[config.mk]
export PLATFORM = ihp-sg13g2
export DESIGN_NAME = regfile_writeback
export DESIGN_NICKNAME = d
export VERILOG_FILES = /design/src/rtl/regfile_writeback.sv
export SDC_FILE = /design/constraint.sdc
export NUM_CORES = 1
export LEC_CHECK = 0
export ABC_AREA = 1
export BUFFER_PORTS_ARGS = -buffer_cell sg13g2_buf_2
export CAP_MARGIN = 20
export CELL_PAD_IN_SITES_DETAIL_PLACEMENT = 1
export CELL_PAD_IN_SITES_GLOBAL_PLACEMENT = 2
export CORE_MARGIN = 30
export CORE_UTILIZATION = 38
export DETAILED_ROUTE_END_ITERATION = 6
export PLACE_DENSITY_LB_ADDON = 0.1
export SLEW_MARGIN = 20
export SYNTH_ARGS = -nofsm -noshare
export SYNTH_HDL_FRONTEND = slang
export SYNTH_SLANG_ARGS = --single-unit
[constraint.sdc]
create_clock -name clk -period 1.9 [get_ports clk]
set_input_delay 0.19 -clock clk [delete_from_list [all_inputs] [get_ports clk]]
set_output_delay 0.19 -clock clk [all_outputs]
set_load 0.02 [all_outputs]
[src/rtl/regfile_writeback.sv]
// Write-side front end for the register file: mem/alu arbitration into an in-order
// write queue that drains one entry per cycle. Define REGFILE_WB_BYPASS_EN for bypass lookup.
`timescale 1ns/1ps

module regfile_writeback #(
    parameter int DATA_W = 32,
    parameter int ADDR_W = 5,
    parameter int DEPTH  = 4
) (
    input  logic                     clk,
    input  logic                     rst_n,
    input  logic                     alu_valid,
    output logic                     alu_ready,
    input  logic [ADDR_W-1:0]        alu_addr,
    input  logic [DATA_W-1:0]        alu_data,
    input  logic                     mem_valid,
    output logic                     mem_ready,
    input  logic [ADDR_W-1:0]        mem_addr,
    input  logic [DATA_W-1:0]        mem_data,
    input  logic                     wr_stall,
    output logic [ADDR_W-1:0]        write_addr,
    output logic [DATA_W-1:0]        write_data,
    output logic                     write_enable,
    input  logic [ADDR_W-1:0]        rd_addr1,
    input  logic [ADDR_W-1:0]        rd_addr2,
    output logic                     byp_hit1,
    output logic                     byp_hit2,
    output logic [DATA_W-1:0]        byp_data1,
    output logic [DATA_W-1:0]        byp_data2,
    output logic [$clog2(DEPTH):0]   level
);

    localparam int PTR_W = $clog2(DEPTH);
    localparam int CNT_W = PTR_W + 1;
    localparam logic [CNT_W-1:0] FULL_CNT = CNT_W'(DEPTH);

    logic [ADDR_W-1:0] addr_mem [DEPTH];
    logic [DATA_W-1:0] data_mem [DEPTH];

    logic [PTR_W-1:0]  wr_ptr;
    logic [PTR_W-1:0]  rd_ptr;
    logic [CNT_W-1:0]  count;
    logic              full;
    logic              empty;
    logic              push;
    logic              pop;
    logic [ADDR_W-1:0] push_addr;
    logic [DATA_W-1:0] push_data;

    assign full  = (count == FULL_CNT);
    assign empty = (count == '0);

    // Readies come from the pre-edge count only, so a same-cycle pop never frees a slot early.
    assign mem_ready = !full;
    assign alu_ready = !full && !mem_valid;

    assign push      = (mem_valid && mem_ready) || (alu_valid && alu_ready);
    assign push_addr = mem_valid ? mem_addr : alu_addr;
    assign push_data = mem_valid ? mem_data : alu_data;

    assign write_enable = !empty && !wr_stall;
    assign pop          = write_enable;
    assign write_addr   = empty ? '0 : addr_mem[rd_ptr];
    assign write_data   = empty ? '0 : data_mem[rd_ptr];
    assign level        = count;

    // NOTE: sequential state uses non-blocking assignments so every register samples pre-edge values.
    always_ff @(posedge clk or negedge rst_n) begin
        if (!rst_n) begin
            wr_ptr <= '0;
            rd_ptr <= '0;
            count  <= '0;
        end else begin
            if (push) wr_ptr <= wr_ptr + PTR_W'(1);
            if (pop)  rd_ptr <= rd_ptr + PTR_W'(1);
            case ({push, pop})
                2'b10:   count <= count + CNT_W'(1);
                2'b01:   count <= count - CNT_W'(1);
                default: count <= count;
            endcase
        end
    end

    // NOTE: entry storage is deliberately not reset; count masks every read, so stale contents stay invisible.
    always_ff @(posedge clk) begin
        if (push) begin
            addr_mem[wr_ptr] <= push_addr;
            data_mem[wr_ptr] <= push_data;
        end
    end

`ifdef REGFILE_WB_BYPASS_EN
    // NOTE: every output of this always_comb gets a default first, so no latch is inferred.
    always_comb begin
        byp_hit1  = 1'b0;
        byp_hit2  = 1'b0;
        byp_data1 = '0;
        byp_data2 = '0;
        // Scan oldest to youngest; a later match overrides, leaving the youngest value.
        for (int i = 0; i < DEPTH; i++) begin
            if (CNT_W'(i) < count) begin
                if (addr_mem[rd_ptr + PTR_W'(i)] == rd_addr1) begin
                    byp_hit1  = 1'b1;
                    byp_data1 = data_mem[rd_ptr + PTR_W'(i)];
                end
                if (addr_mem[rd_ptr + PTR_W'(i)] == rd_addr2) begin
                    byp_hit2  = 1'b1;
                    byp_data2 = data_mem[rd_ptr + PTR_W'(i)];
                end
            end
        end
    end
`else
    logic unused_rd;
    assign unused_rd = ^{rd_addr1, rd_addr2};
    assign byp_hit1  = 1'b0;
    assign byp_hit2  = 1'b0;
    assign byp_data1 = '0;
    assign byp_data2 = '0;
`endif

endmodule
[ihp-sg13g2_excerpts/config.mk]
# Some lines of ihp-sg13g2/config.mk
# The design's config.mk overrides what is set with ?=.
export DONT_USE_CELLS += \
sg13g2_lgcp_1 \
sg13g2_sighold \
sg13g2_slgcp_1 \
sg13g2_dfrbp_2
export MIN_ROUTING_LAYER    ?= Metal2
export MAX_ROUTING_LAYER    ?= Metal5
[ihp-sg13g2_excerpts/tech.lef]
# Some lines of ihp-sg13g2/lef/sg13g2_tech.lef
LAYER Metal1
  TYPE ROUTING ;
  DIRECTION HORIZONTAL ;
  PITCH 0.42 ;
  WIDTH 0.16 ;
END Metal1
LAYER Metal2
  TYPE ROUTING ;
  DIRECTION VERTICAL ;
  PITCH 0.48 ;
  WIDTH 0.20 ;
END Metal2
LAYER Metal3
  TYPE ROUTING ;
  DIRECTION HORIZONTAL ;
  PITCH 0.42 ;
  WIDTH 0.20 ;
END Metal3
LAYER Metal4
  TYPE ROUTING ;
  DIRECTION VERTICAL ;
  PITCH 0.48 ;
  WIDTH 0.20 ;
END Metal4
LAYER Metal5
  TYPE ROUTING ;
  DIRECTION HORIZONTAL ;
  PITCH 0.42 ;
  WIDTH 0.20 ;
END Metal5
# Some lines of ihp-sg13g2/lef/sg13g2_stdcell.lef
SITE CoreSite
  CLASS CORE ;
  SIZE 0.48 BY 3.78 ;
END CoreSite
[ihp-sg13g2_excerpts/setRC.tcl]
# Some lines of ihp-sg13g2/setRC.tcl
# Resistance in kohm and capacitance in pF, per um of wire. Final timing uses extracted values instead.
set_layer_rc -layer Metal2 -resistance 2.53519E-03 -capacitance 1.69121E-04
set_layer_rc -layer Metal3 -resistance 1.54329E-03 -capacitance 1.82832E-04
set_layer_rc -layer Metal4 -resistance 6.31424E-04 -capacitance 1.66454E-04
set_layer_rc -layer Metal5 -resistance 6.84051E-04 -capacitance 8.57431E-05
set_wire_rc -signal -resistance 2.07259E-03 -capacitance 1.73072E-04
set_wire_rc -clock -resistance 2.48603E-03 -capacitance 1.44812E-04
[ihp-sg13g2_excerpts/cells.lib]
/* Parts of the Liberty data used for synthesis and timing (excerpt, values as in the source). It
   holds, for a selection of cell families, the type with the most instances after synthesis of run
   1. It also covers part of the worst setup path after layout of run 1. Delay tables are given for
   some arcs of that path, cut to the rows and columns near its slews and loads. Of an arc's
   conditions, only those that set its delay on the path are kept. Everything else is left out. */
/* ihp-sg13g2/lib/sg13g2_stdcell_typ_1p20V_25C.lib */
library (sg13g2_stdcell_typ_1p20V_25C) {
  delay_model : table_lookup;
  capacitive_load_unit (1,pf);
  leakage_power_unit : "1pW";
  time_unit : "1ns";
  voltage_unit : "1V";
  nom_temperature : 25;
  nom_voltage : 1.2;
  operating_conditions (sg13g2_stdcell_typ_1p20V_25C) {
    process : 1;
    temperature : 25;
    voltage : 1.2;
  }
  lu_table_template (TIMING_DELAY_7x7ds1) {
    variable_1 : input_net_transition;
    variable_2 : total_output_net_capacitance;
  }
  cell (sg13g2_a21oi_1) {
    area : 9.072;
    cell_leakage_power : 114.477;
    pin (Y) {
      direction : "output";
      function : "!((A1*A2)+B1)";
      timing () {
        related_pin : "A2";
        timing_sense : negative_unate;
        timing_type : combinational;
        cell_fall (TIMING_DELAY_7x7ds1) {
          index_1 ("0.0966, 0.174, 0.3294");
          index_2 ("0.001, 0.0234");
          values ( \
            "0.0725252, 0.175583", \
            "0.0914559, 0.207923", \
            "0.117786, 0.261257" \
          );
        }
      }
    }
    pin (A1) {
      direction : "input";
      capacitance : 0.00301392;
    }
    pin (A2) {
      direction : "input";
      capacitance : 0.00304949;
    }
    pin (B1) {
      direction : "input";
      capacitance : 0.00287829;
    }
  }
  cell (sg13g2_buf_1) {
    area : 7.2576;
    cell_leakage_power : 110.317;
    pin (X) {
      direction : "output";
      function : "A";
      timing () {
        related_pin : "A";
        timing_sense : positive_unate;
        timing_type : combinational;
        cell_rise (TIMING_DELAY_7x7ds1) {
          index_1 ("0.0186, 0.0966, 0.174, 0.3294");
          index_2 ("0.001, 0.0234, 0.039");
          values ( \
            "0.0497009, 0.115315, 0.158891", \
            "0.0829743, 0.149228, 0.192875", \
            "0.103788, 0.170779, 0.214343", \
            "0.132908, 0.202704, 0.246186" \
          );
        }
      }
    }
    pin (A) {
      direction : "input";
      capacitance : 0.00226339;
    }
  }
  cell (sg13g2_buf_2) {
    area : 9.072;
    pin (X) {
      direction : "output";
      function : "A";
      timing () {
        related_pin : "A";
        timing_sense : positive_unate;
        timing_type : combinational;
        cell_fall (TIMING_DELAY_7x7ds1) {
          index_1 ("0.0186, 0.0966");
          index_2 ("0.001, 0.0468");
          values ( \
            "0.0610477, 0.122568", \
            "0.0973287, 0.160149" \
          );
        }
      }
    }
    pin (A) {
      direction : "input";
      capacitance : 0.00261926;
    }
  }
  cell (sg13g2_dfrbpq_1) {
    area : 48.9888;
    cell_leakage_power : 510.516;
    pin (Q) {
      direction : "output";
      function : "IQ";
      timing () {
        related_pin : "CLK";
        timing_sense : non_unate;
        timing_type : rising_edge;
        cell_rise (TIMING_DELAY_7x7ds1) {
          index_1 ("0.0186, 0.0966, 0.174");
          index_2 ("0.001, 0.0234");
          values ( \
            "0.156312, 0.221556", \
            "0.193883, 0.259702", \
            "0.219552, 0.28525" \
          );
        }
      }
    }
    pin (CLK) {
      direction : "input";
      capacitance : 0.00276968;
    }
    pin (D) {
      direction : "input";
      capacitance : 0.00141962;
    }
    pin (RESET_B) {
      direction : "input";
      capacitance : 0.00508666;
    }
    ff (IQ,IQN) {
      clear : "RESET_B'";
      clocked_on : "CLK";
      next_state : "D";
    }
  }
  cell (sg13g2_inv_1) {
    area : 5.4432;
    cell_leakage_power : 63.0032;
    pin (Y) {
      direction : "output";
      function : "!(A)";
    }
    pin (A) {
      direction : "input";
      capacitance : 0.00286745;
    }
  }
  cell (sg13g2_o21ai_1) {
    area : 9.072;
    cell_leakage_power : 126.64;
    pin (Y) {
      direction : "output";
      function : "!((A1+A2)*B1)";
      timing () {
        related_pin : "B1";
        timing_sense : negative_unate;
        timing_type : combinational;
        when : "(!A1 * A2)";
        cell_rise (TIMING_DELAY_7x7ds1) {
          index_1 ("0.0186, 0.0966, 0.174");
          index_2 ("0.001, 0.0234");
          values ( \
            "0.0262113, 0.103863", \
            "0.049992, 0.147256", \
            "0.0625123, 0.18345" \
          );
        }
      }
    }
    pin (A1) {
      direction : "input";
      capacitance : 0.00337155;
    }
    pin (A2) {
      direction : "input";
      capacitance : 0.0033406;
    }
    pin (B1) {
      direction : "input";
      capacitance : 0.00320963;
    }
  }
}
## Word level (Yosys, flattened, before mapping)

Memories as Yosys holds them, arrays and structs flattened.
Index checks and enable logic that the tools add are counted.

- Bits in registers: 7
- Memory bits (writable): 148
- Input bits: 89
- Word-level logic and storage cells: 30
- Memories: 2

- $add $sub $neg: 4
- Equality and inequality tests: 3
- Multiplexer cells: 7
- Reduce and logical (&&, ||, !) cells: 11

Memories:

| name | words | width | rd ports | clocked after memory_dff | wr ports | line | text |
|---|---|---|---|---|---|---|---|
| data_mem | 4 | 32 | 1 | 0 | 1 | 38 | `logic [DATA_W-1:0] data_mem [DEPTH];` |
| addr_mem | 4 | 5 | 1 | 0 | 1 | 37 | `logic [ADDR_W-1:0] addr_mem [DEPTH];` |

Operators by type and width:

| kind | count |
|---|---|
| two-way mux 32 bit | 2 |
| two-way mux 5 bit | 2 |
| case mux 3 bit (2 select lines) | 1 |
| adder 2 x 1 -> 2 bit, second input constant | 2 |
| logical AND 1 bit | 4 |
| logical NOT 1 bit | 4 |
| adder 3 x 1 -> 3 bit, second input constant | 1 |
| == test 3 bit, second input constant | 1 |
| logical NOT 3 bit | 1 |
| subtractor 3 x 1 -> 3 bit, second input constant | 1 |
| == test 2 x 1 -> 1 bit, second input constant | 1 |
| == test 2 bit, second input constant | 1 |
| two-way mux 1 bit | 2 |
| nonzero test 2 bit | 1 |
| logical OR 1 bit | 1 |

## Longest topological paths before layout

Gate-level depths: netlist of run 1.

- Depth after elaboration: 7
- Depth in mapped cells: 9

## Worst setup path after synthesis of run 1

No wires, ideal clock.

- Path type: register to register
- Start point: register count[0], in the netlist level[0]
- End point: memory data_mem[0][17]
- Data arrival time: 0.971 ns
- Data required time: 1.772 ns
- Path slack: 0.801 ns
- Cell stages (with the launch flop): 10
- Cells stage by stage: dfrbpq_1 > nor2_2 > nand2_2 > nand2b_2 > buf_8 > nor3_2 > buf_8 > buf_8 > nand2_1 > o21ai_1

- Longest elaborated chain between the ends: 7
- Elaborated cells on any way between the ends: 8

RTL lines:

| what | line | text |
|---|---|---|
| start, declared | 42 | `logic [CNT_W-1:0] count;` |
| start signal, assigned | 77 | `2'b10: count <= count + CNT_W'(1);` |
| start signal, assigned | 78 | `2'b01: count <= count - CNT_W'(1);` |
| start signal, assigned | 79 | `default: count <= count;` |
| == test 3 bit * | 50 | `assign full = (count == FULL_CNT);` |
| logical NOT 1 bit * | 54 | `assign mem_ready = !full;` |
| named net mem_ready | 17 | `output logic mem_ready,` |
| logical AND 1 bit | 55 | `assign alu_ready = !full && !mem_valid;` |
| logical AND 1 bit | 57 | `assign push = (mem_valid && mem_ready) \|\| (alu_valid && alu_ready);` |
| logical OR 1 bit * | 57 |  |
| two-way mux 1 bit * | 86 | `if (push) begin` |
| two-way mux 1 bit (not written as such) * | 88 | `data_mem[wr_ptr] <= push_data;` |
| end, declared | 38 |  |

Mark *: on every way through the listed nets, which the timed path passes. The rest lies on a longest branch.

## Worst setup path after layout of run 1

- Start point: register rd_ptr[0]
- End point: output port write_data[16]

- Longest elaborated chain between the ends: 2

RTL lines:

| what | line | text |
|---|---|---|
| start, declared | 41 | `logic [PTR_W-1:0] rd_ptr;` |
| start signal, assigned | 75 | `if (pop) rd_ptr <= rd_ptr + PTR_W'(1);` |
| memory (4 x 32 bit) | - |  |
| two-way mux 32 bit | 64 | `assign write_data = empty ? '0 : data_mem[rd_ptr];` |
| end, declared | 22 | `output logic [DATA_W-1:0] write_data,` |

Every way passes these cells.

## Cells and area after synthesis of run 1, for the excerpt's cell types

Cells by type:

| cell type | count | area (um^2) |
|---|---|---|
| a21oi_1 | 190 | 1723.7 |
| inv_1 | 156 | 849.1 |
| dfrbpq_1 | 155 | 7593.3 |
| o21ai_1 | 149 | 1351.7 |
| buf_1 | 89 | 645.9 |
| buf_2 | 17 | 154.2 |
| other types (16) | 246 | 2745.2 |
| total | 1002 | 15063.1 |

## Cell delays on the worst setup path of the routed design of run 1

Loads are pin plus wire capacitance. Wire resistance can move a delay away from a plain table lookup.

- Path type: register to output
- Clock arrival at the launching flip-flop: 0.3697 ns

Arcs:

| cell type | timing arc | transitions | wire delay to the input (ns) | slew at the input (ns) | fanout | load (pF) | arc delay (ns) |
|---|---|---|---|---|---|---|---|
| dfrbpq_1 | CLK -> Q | rise -> rise | 0.0000 | 0.0246 | 4 | 0.0165 | 0.2042 |
| buf_1 | A -> X | rise -> rise | 0.0000 | 0.0748 | 6 | 0.0318 | 0.1631 |
| buf_1 | A -> X | rise -> rise | 0.0005 | 0.1355 | 7 | 0.0358 | 0.1945 |
| buf_1 | A -> X | rise -> rise | 0.0007 | 0.1519 | 8 | 0.0387 | 0.2069 |
| a21oi_1 | A2 -> Y | rise -> fall | 0.0008 | 0.1633 | 1 | 0.0044 | 0.1063 |
| o21ai_1 | B1 -> Y | fall -> rise | 0.0000 | 0.0612 | 1 | 0.0060 | 0.0589 |
| a21oi_1 | A2 -> Y | rise -> fall | 0.0001 | 0.0999 | 1 | 0.0054 | 0.0936 |
| buf_2 | A -> X | fall -> fall | 0.0001 | 0.0595 | 1 | 0.0232 | 0.1100 |

- Data arrival time: 1.5096 ns
- Data required time: 1.7100 ns
- Path slack: 0.2004 ns

==> results of run 1 <==
layout make-up:
class / count / area (sq um) / area share [%]
inverter: 156 / 849 / 4.59
clock inverter: 5 / 27.2 / 0.147
clock buffer: 49 / 1500 / 8.12
sequential: 155 / 7590 / 41.0
multi-input combinational: 554 / 5130 / 27.7
tie: 214 / 1550 / 8.39
timing repair buffer: 221 / 1860 / 10.0
per-stage QoR:
step / total power [mW] / hold WS [ps]
6_report: 15.5 / 98.2
5_1_grt: 16.6 / 76.3
3_3_place_gp: 11.9 / 280
4_1_cts: 15.7 / 79.2
2_1_floorplan: 10.5 / 269
3_5_place_dp: 12.0 / 283
per-layer routing:
metal   vias to the layer above  share of wire [%]  global-route usage (%)  wire, um
Metal2                     2949                 56                    16.4     18700
Metal3                       21                 44                    10.7     14800
Metal1                     3773                  -                       -         -
Metal4                        0               0.31                       0       105
Metal5                        -                  0                       0         0
logic make-up after synthesis:
family	share of synthesized area [%]
AOI/OAI and AO/OA	20.5
xor gates and xnor gates	0.385
buffers and inverters	15.5
DFF	50.4
muxes	4.46
other	0.0964
and+or+nand+nor	8.65
state kept, by name, summed over array words and instances (netlist names):
signal / flops
addr_mem: 20
data_mem: 128
level: 3
rd_ptr: 2
wr_ptr: 2
worst max-delay path by stage:
stage	from	endpoint	cells past startpoint	slack [ps]
2_1_floorplan	level[0]$_DFFE_PN0P_	data_mem[0][17]$_DFFE_PP_	9	800
3_3_place_gp	level[2]$_DFFE_PN0P_	write_addr[0]	5	270
3_5_place_dp	level[2]$_DFFE_PN0P_	write_addr[0]	5	270
4_1_cts	rd_ptr[0]$_DFFE_PN0P_	write_data[26]	7	90
5_1_grt	rd_ptr[0]$_DFFE_PN0P_	write_data[16]	7	8
6_report	rd_ptr[0]$_DFFE_PN0P_	write_data[16]	7	200
power groups by stage:
stage	logic (mW)	registers (mW)	clock network [mW]
2_1_floorplan	3.64	6.87	0
3_3_place_gp	4.96	6.94	0
3_5_place_dp	5.05	6.97	0
4_1_cts	5.08	6.95	3.69
5_1_grt	5.68	7.04	3.84
6_report	4.93	6.93	3.62
placed cells by master (no fill, tap or decap):
cell and n:
nor2_1 77, buf_16 16, nand2_2 1, tielo 66, buf_4 2, nor2b_1 1
a21oi_2 1, buf_1 86, tiehi 148, nor2_2 2, nand3_1 4, buf_8 33
nor3_2 3, buf_2 133, inv_1 161, xor2_1 1, o21ai_1 149, mux2_1 37
xnor2_1 3, nand2_1 84, nand2b_2 1, dfrbpq_1 155, a21oi_1 190
timing repair:
| action | in CTS | in global routing |
|---|---|---|
| gates cloned | 0 | 0 |
| gates resized for setup | 1 | 2 |
| endpoints found under the setup margin | 14 | 11 |
| pin swaps | 0 | 0 |
==> flow_metrics.env, run 1 <==
export IMPL_outcome="finished with violations"
export IMPL_violations="fanout limit"
export IMPL_fin_tns_setup_ps=0
export IMPL_rrSetupSlack_ps=380
export IMPL_combinationalPowerShare_pct=31.8
export IMPL_coreArea_sq_um=39100
export IMPL_nets=1440
export IMPL_sw_frac_of_total_pct=30.6
export IMPL_drv_slew=0
export IMPL_clkPwrFrac_pct=23.4
export IMPL_dpl_cell_area_sq_um=17000
export IMPL_synth_seq_cells=155
export IMPL_cts_tree="built"
export IMPL_grt_max_degree=17
export IMPL_crit_slowest_cell="buf_1"
export IMPL_synth_ff_type="dfrbpq_1"
export IMPL_arrival_ps=1510
export IMPL_drive_gt1_share_pct=14.2
export IMPL_tightest_slew_ps=328
export IMPL_slew_headroom_pct=86.9
export IMPL_clk_path_buf_depth=3
export IMPL_via_count=6743
export IMPL_drt_wirelength_per_cell_um=24.8
export IMPL_final_core_util_pct=47.4
export IMPL_drcViolationCount=0
export IMPL_vdd_drop_max_v=0.0103
export IMPL_final_cell_count_no_fill=1354
export IMPL_min_period_ps=1700
export IMPL_drv_fanout=1
export IMPL_ff2ff_path_depth=8
export IMPL_yosysWarnings=1
export IMPL_crit_type="flip-flop to output port"
export IMPL_placed_cells=1300
export IMPL_rows=52
export IMPL_grtUsageTotal_pct=6.64
export IMPL_grt_first_pass_wirelength_mm=50.7
export IMPL_clkTransAtPathRegs_ps=20
export IMPL_synth_top_cell_area_share_pct=50.4
export IMPL_crit_family="buffers and inverters"
export IMPL_clock_skew_ps=4.38
export IMPL_tap_cells=0
export IMPL_netlist_area_sq_um=15100
export IMPL_cts_sinks=155
export IMPL_antenna_found_initial=0
export IMPL_vias_per_cell=4.98
export IMPL_pre_cts_slack_ps=270
export IMPL_ys_types=22
export IMPL_ys_seq_area_share_pct=50.4
export IMPL_seq_power_share_pct=44.8
export IMPL_root_buffer="buf_8"
export IMPL_p_leak_nw=1260
export IMPL_fmax_mhz=588
export IMPL_cp_max_fo=8
export IMPL_internal_power_mw=10.7
export IMPL_hold_buffers=0
export IMPL_layout_setup_ws_ps=200
export IMPL_syn_inst=1002
export IMPL_p_per_area_nw_per_um2=836
export IMPL_h_tree_depth=5
export IMPL_postRouteAntennaNets=0
export IMPL_critPathCaptureType="output port"
export IMPL_grt_setup_unrepaired="no"
export IMPL_yosys_top_cells_area="dfrbpq_1, a21oi_1, o21ai_1, inv_1, buf_8"
export IMPL_place_gp_congestion=0.547
export IMPL_worstPathCellList="buf_1 > buf_1 > buf_1 > a21oi_1 > o21ai_1 > a21oi_1 > buf_2"
export IMPL_diodes=0
export IMPL_clock_latency_ps=370
export IMPL_ios=198
export IMPL_worstPathRequired_ps=1710
export IMPL_drtIter0Drc=194
export IMPL_postCtsSetupBuffers=0
export IMPL_hold_viol=0
export IMPL_finalWirelength_mm=33.6
export IMPL_die_w_um=259
export IMPL_setup_viol=0
export IMPL_nFillCells=2792
export IMPL_design_area_sq_um=18500
export IMPL_cts_made_buffers=49
export IMPL_synth_avg_cell_area_sq_um=15.0
export IMPL_crit_buf_inv=4
export IMPL_fin_crit_sh_pct=89.5
export IMPL_die_height_um=259
export IMPL_dieArea_sq_um=67100
export IMPL_dp_hpwl_mm=27.1
export IMPL_r2r_end="data_mem[3][0]$_DFFE_PP_"
export IMPL_grt_pass1_vias=7295
export IMPL_start_util_pct=38.6
export IMPL_maxCapViolCount=0
export IMPL_max_stage_delay_ps=210
export IMPL_p_switching_mw=4.74
export IMPL_grt_overflow=0
export IMPL_start_kind="flip-flop"
export IMPL_hp_class="input port to asynchronous set/reset pin"
export IMPL_post_synth_top_count_cell="a21oi_1"
export IMPL_firstDrtPassIters=4
export IMPL_yosysTopAreaCell="dfrbpq_1"
export IMPL_synth_common_cells="a21oi_1, inv_1, dfrbpq_1"
export IMPL_reg2reg_from="level[0]$_DFFE_PN0P_"
export IMPL_crit_path_frequent_cell="buf_1"
export IMPL_area_delta_synth_final_pct=22.9
export IMPL_io_buffers=121
Power figures use the tool's default switching activity.
==> run 2, diff against run 1 <==
--- a/config.mk
+++ b/config.mk
@@ -12,6 +12,7 @@
 export CELL_PAD_IN_SITES_GLOBAL_PLACEMENT = 2
 export CORE_MARGIN = 30
 export CORE_UTILIZATION = 38
+export CTS_BUF_LIST = sg13g2_buf_4
 export DETAILED_ROUTE_END_ITERATION = 6
 export PLACE_DENSITY_LB_ADDON = 0.1
 export SLEW_MARGIN = 20
==> run 2 against run 1 <==
  * The run still ends with fanout limit unresolved
  * Design area down 4.1%
  * First-iteration DRC count down 2.6%
  * Fmax up 0.79%
  * Clock power down 51%
  * Wire length down 0.15%
  * Sequential share of layout area up 1.8 points
  * Non-clock buffer count up 2
  * Die area unchanged
  * Clock skew up 1.9 ps
  * Sequential power about the same
  * Critical endpoint unchanged
  * Largest cell class unchanged
==> flow_metrics.env, run 2 (synthesis results as in run 1) <==
export IMPL_hp_class="input port to asynchronous set/reset pin"
export IMPL_fin_crit_sh_pct=88.8
export IMPL_drtIter0Drc=189
export IMPL_start_util_pct=38.6
export IMPL_tightest_slew_ps=322
export IMPL_grt_pass1_vias=7300
export IMPL_clock_skew_ps=6.28
export IMPL_layout_setup_ws_ps=214
export IMPL_design_area_sq_um=17800
export IMPL_r2r_end="data_mem[3][0]$_DFFE_PP_"
export IMPL_drive_gt1_share_pct=14.8
export IMPL_grtUsageTotal_pct=6.63
export IMPL_max_stage_delay_ps=210
export IMPL_nets=1442
export IMPL_diodes=0
export IMPL_worstPathRequired_ps=1710
export IMPL_min_period_ps=1690
export IMPL_ios=198
export IMPL_start_kind="flip-flop"
export IMPL_grt_first_pass_wirelength_mm=50.5
export IMPL_reg2reg_from="level[0]$_DFFE_PN0P_"
export IMPL_setup_viol=0
export IMPL_violations="fanout limit"
export IMPL_tap_cells=0
export IMPL_crit_slowest_cell="dfrbpq_1"
export IMPL_antenna_found_initial=0
export IMPL_largest_reg_flops=128
export IMPL_placed_cells=1300
export IMPL_rrSetupSlack_ps=380
export IMPL_final_core_util_pct=45.5
export IMPL_crit_type="flip-flop to output port"
export IMPL_cts_tree="built"
export IMPL_cp_max_fo=8
export IMPL_maxCapViolCount=0
export IMPL_clk_path_buf_depth=3
export IMPL_critPathCaptureType="output port"
export IMPL_grt_max_degree=17
export IMPL_rows=52
export IMPL_die_height_um=259
export IMPL_cts_sinks=155
export IMPL_fmax_mhz=593
export IMPL_drv_slew=0
export IMPL_h_tree_depth=5
export IMPL_drt_wirelength_per_cell_um=24.7
export IMPL_via_count=6755
export IMPL_outcome="finished with violations"
export IMPL_final_common_cell="a21oi_1"
export IMPL_largest_register="data_mem"
export IMPL_clkTransAtPathRegs_ps=40
export IMPL_area_delta_synth_final_pct=17.9
export IMPL_grt_setup_unrepaired="no"
export IMPL_place_gp_congestion=0.547
export IMPL_hold_buffers=0
export IMPL_grt_overflow=0
export IMPL_arrival_ps=1500
export IMPL_io_buffers=121
export IMPL_final_cell_count_no_fill=1356
export IMPL_dp_hpwl_mm=27.1
export IMPL_postRouteAntennaNets=0
export IMPL_dpl_cell_area_sq_um=17000
export IMPL_fin_tns_setup_ps=0
export IMPL_nFillCells=2856
export IMPL_ff2ff_path_depth=8
export IMPL_slew_headroom_pct=87.1
export IMPL_drcViolationCount=0
export IMPL_worstPathCellList="buf_1 > buf_1 > buf_2 > a21oi_1 > o21ai_1 > a21oi_1 > buf_2"
export IMPL_vias_per_cell=4.98
export IMPL_cts_made_buffers=49
export IMPL_hold_viol=0
export IMPL_vdd_drop_max_v=0.00882
export IMPL_die_w_um=259
export IMPL_final_cell_mix="a21oi_1, inv_1, dfrbpq_1"
export IMPL_firstDrtPassIters=4
export IMPL_root_buffer="buf_4"
export IMPL_p_leak_nw=1280
export IMPL_dieArea_sq_um=67100
export IMPL_drv_fanout=1
export IMPL_coreArea_sq_um=39100
export IMPL_p_per_area_nw_per_um2=769
export IMPL_pre_cts_slack_ps=270
export IMPL_finalWirelength_mm=33.5
export IMPL_clock_latency_ps=400
==> run 2: cell count changes in the layout (fill, tap and decap cells not counted), sizes merged <==
cell and change:
buf +2
==> run 2: critical path: cells and delay by family, from the launching register on <==
| kind | cells | cell delay [ps] |
|---|---|---|
| buffers and inverters | 4 | 650 |
| AOI/OAI and AO/OA | 3 | 250 |
| DFF | 1 | 210 |
==> run 2: how the worst max path moves through the flow <==
stage / depth (start not counted) / slack [ps] / endpoint / start
after floorplan: 9 / 800 / data_mem[0][17]$_DFFE_PP_ / level[0]$_DFFE_PN0P_
final: 7 / 210 / write_data[16] / rd_ptr[0]$_DFFE_PN0P_
after global routing: 6 / 3 / write_addr[0] / rd_ptr[1]$_DFFE_PN0P_
after detailed placement: 5 / 270 / write_addr[0] / level[2]$_DFFE_PN0P_
after CTS: 7 / 60 / write_data[21] / rd_ptr[1]$_DFFE_PN0P_
after global placement: 5 / 270 / write_addr[0] / level[2]$_DFFE_PN0P_
==> run 2: power breakdown <==
| part | switching, mW | total, mW | internal [mW] |
|---|---|---|---|
| combinational | 3.22 | 4.96 | 1.74 |
| clock | 0.834 | 1.78 | 0.949 |
| sequential | 0.399 | 6.91 | 6.51 |
==> run 2: routing by layer <==
layer | wire [um] | up-vias | GRT usage (%)
Metal1 | - | 3778 | -
Metal3 | 14900 | 27 | 10.8
Metal5 | 0 | - | 0
Metal2 | 18400 | 2950 | 16.2
Metal4 | 170 | 0 | 0
==> run 2: area by class of cell <==
type | instances | area (sq um) | share of cell area, %
clock buffers | 49 | 711 | 4.01
clock inverters | 5 | 27.2 | 0.153
inverters | 156 | 851 | 4.79
multi-input cells | 554 | 5130 | 28.9
flip-flops and latches | 155 | 7590 | 42.8
tie cells | 214 | 1550 | 8.75
repair buffers | 223 | 1890 | 10.6
==> run 2: per-stage QoR <==
step	hold slack [ps]	power (mW)
2_1_floorplan	269	10.5
3_3_place_gp	280	11.9
3_5_place_dp	283	12.0
4_1_cts	55.5	13.9
5_1_grt	33.1	14.7
6_report	68.1	13.7
==> run 2: repair_timing <==
action	in CTS	in global routing
setup buffers	0	2
resized for setup	1	10
pin swaps	0	1
setup endpoints to repair	21	19
==> run 3, diff against run 2 <==
==> constraint.sdc (replaced) <==
create_clock -name clk -period 1.9 [get_ports clk]
set_input_delay 0.095 -clock clk [delete_from_list [all_inputs] [get_ports clk]]
set_output_delay 0.095 -clock clk [all_outputs]
set_load 0.02 [all_outputs]
==> run 3 against run 2 <==
  * The flow still finishes with violations (fanout limit)
  * Design area grew 0.87%
  * Highest routed layer unchanged
  * First-iteration DRC count grew 1.6%
  * Global-route usage increased by 0.086 points
  * Flip-flop and latch count unchanged
  * Setup slack improved by 12 ps
  * Critical path depth rose by 1
  * Cell count increased by 0.44%
  * Via count fell by 0.89%
  * Largest cell class unchanged
  * Non-clock buffer count rose by 6
  * Die area stayed put
==> flow_metrics.env, run 3 (synthesis results as in run 1) <==
export IMPL_crit_slowest_cell="dfrbpq_1"
export IMPL_postRouteAntennaNets=0
export IMPL_critPathCaptureType="output port"
export IMPL_dp_hpwl_mm=27.3
export IMPL_io_buffers=121
export IMPL_max_stage_delay_ps=290
export IMPL_drt_wirelength_per_cell_um=24.9
export IMPL_firstDrtPassIters=4
export IMPL_p_leak_nw=1270
export IMPL_violations="fanout limit"
export IMPL_hp_class="input port to flip-flop"
export IMPL_worstPathCellList="inv_1 > buf_2 > buf_1 > buf_1 > a21oi_1 > o21ai_1 > a21oi_1 > buf_2"
export IMPL_cts_tree="built"
export IMPL_drcViolationCount=0
export IMPL_largest_register="data_mem"
export IMPL_postCtsSetupBuffers=0
export IMPL_cts_made_buffers=49
export IMPL_diodes=0
export IMPL_hold_viol=0
export IMPL_outcome="finished with violations"
export IMPL_placed_cells=1303
export IMPL_drive_gt1_share_pct=14.6
export IMPL_metal2_length_mm=18.5
export IMPL_wl_metal3_mm=15.2
export IMPL_clk_path_buf_depth=3
export IMPL_total_power_mw=13.7
export IMPL_cts_sinks=155
export IMPL_fin_tns_setup_ps=0
export IMPL_crit_type="flip-flop to output port"
export IMPL_rows=52
export IMPL_start_kind="flip-flop"
export IMPL_vdd_drop_max_v=0.0148
export IMPL_p_per_area_nw_per_um2=768
export IMPL_nets=1448
export IMPL_maxCapViolCount=0
export IMPL_grtUsageTotal_pct=6.72
export IMPL_start_util_pct=38.6
export IMPL_rrSetupSlack_ps=480
export IMPL_h_tree_depth=5
export IMPL_grt_setup_unrepaired="no"
export IMPL_drtIter0Drc=192
export IMPL_highest_layer="Metal4"
export IMPL_crit_family="buffers and inverters"
export IMPL_nFillCells=2868
export IMPL_coreArea_sq_um=39100
export IMPL_largest_reg_flops=128
export IMPL_final_cell_mix="a21oi_1, inv_1, dfrbpq_1"
export IMPL_clock_latency_ps=400
export IMPL_worstPathRequired_ps=1800
export IMPL_final_common_cell="a21oi_1"
export IMPL_place_gp_congestion=0.550
export IMPL_arrival_ps=1580
export IMPL_clock_skew_ps=9.14
export IMPL_fin_crit_sh_pct=88.1
export IMPL_drv_fanout=1
export IMPL_die_height_um=259
export IMPL_metal4_length_um=216
export IMPL_ios=198
export IMPL_antenna_found_initial=0
export IMPL_dieArea_sq_um=67100
export IMPL_grt_max_degree=17
export IMPL_grt_overflow=0
export IMPL_setup_viol=0
export IMPL_final_cell_count_no_fill=1362
export IMPL_crit_buf_inv=5
export IMPL_clkTransAtPathRegs_ps=40
export IMPL_grt_pass1_vias=7457
export IMPL_root_buffer="buf_4"
export IMPL_min_period_ps=1670
export IMPL_area_delta_synth_final_pct=18.9
export IMPL_pre_cts_slack_ps=438
export IMPL_slew_headroom_pct=86.0
export IMPL_tap_cells=0
export IMPL_fmax_mhz=597
export IMPL_grt_first_pass_wirelength_mm=51.2
export IMPL_finalWirelength_mm=33.9
export IMPL_die_w_um=259
export IMPL_layout_setup_ws_ps=225
export IMPL_vias_per_cell=4.92
export IMPL_tightest_slew_ps=352
export IMPL_drv_slew=0
export IMPL_via_count=6695
export IMPL_cp_max_fo=8
## run 3: changes by cell type in the layout (fill, tap and decap cells not counted)
cell           previous run  this run
buf_2                   141       134
dlygate4sd3_1             0         5
buf_8                     0         4
buf_1                    80        82
buf_4                    51        53
inv_1                   160       161
inv_2                     1         0
## run 3: final timing paths
path,startpoint,to,cells past startpoint
setup / recovery,rd_ptr[0]$_DFFE_PN0P_,write_data[24],8
hold / removal,mem_data[7],data_mem[1][7]$_DFFE_PP_,4
setup reg to reg,level[0]$_DFFE_PN0P_,data_mem[0][8]$_DFFE_PP_,8
hold reg to reg,data_mem[2][10]$_DFFE_PP_,data_mem[2][10]$_DFFE_PP_,2
max in group asynchronous,rst_n,level[0]$_DFFE_PN0P_,2
min in group asynchronous,rst_n,wr_ptr[1]$_DFFE_PN0P_,2
## run 3: through the flow
| step | instance area (sq um) | hold WS (ps) | util [%] |
|---|---|---|---|
| after global routing | 17900 | 1.56 | 45.8 |
| final | 17900 | 37.5 | 45.8 |
| after floorplan | 16600 | 192 | - |
| after CTS | 17800 | 17.6 | 45.7 |
| after global placement | 17100 | 279 | 43.7 |
| after detailed placement | 17100 | 283 | 43.7 |
## run 3: area by class of cell
cell class / instances / area (sq um) / share of cell area, %
Clock buffer: 49 / 711 / 3.97
Sequential cell: 155 / 7590 / 42.4
Inverter: 156 / 849 / 4.74
Clock inverter: 5 / 27.2 / 0.152
Timing Repair Buffer: 229 / 2040 / 11.4
Multi-Input combinational cell: 554 / 5130 / 28.6
Tie cell: 214 / 1550 / 8.67
## run 3: metal layers
| metal | vias up | GRT usage, % |
|---|---|---|
| Metal1 | 3783 | - |
| Metal2 | 2879 | 16.5 |
| Metal3 | 33 | 10.9 |
| Metal4 | 0 | 0 |
| Metal5 | - | 0 |
## run 3: worst min-delay path, delay by kind of cell
kind                   cells  cell delay, ps
buffers and inverters      1              50
and+or+nand+nor            1              60
muxes                      1             130
AOI/OAI and AO/OA          1              40
## run 3: where the power goes
part	internal [mW]	switching, mW	total [mW]
clock	0.949	0.841	1.79
combinational	1.80	3.24	5.04
sequential	6.51	0.408	6.92
## run 3: what timing repair did
action / in CTS / in global routing
setup endpoints to repair: 0 / 9
endpoints found under the hold margin: 8 / 2
hold buffers: 2 / 3
resized for setup: 0 / 5
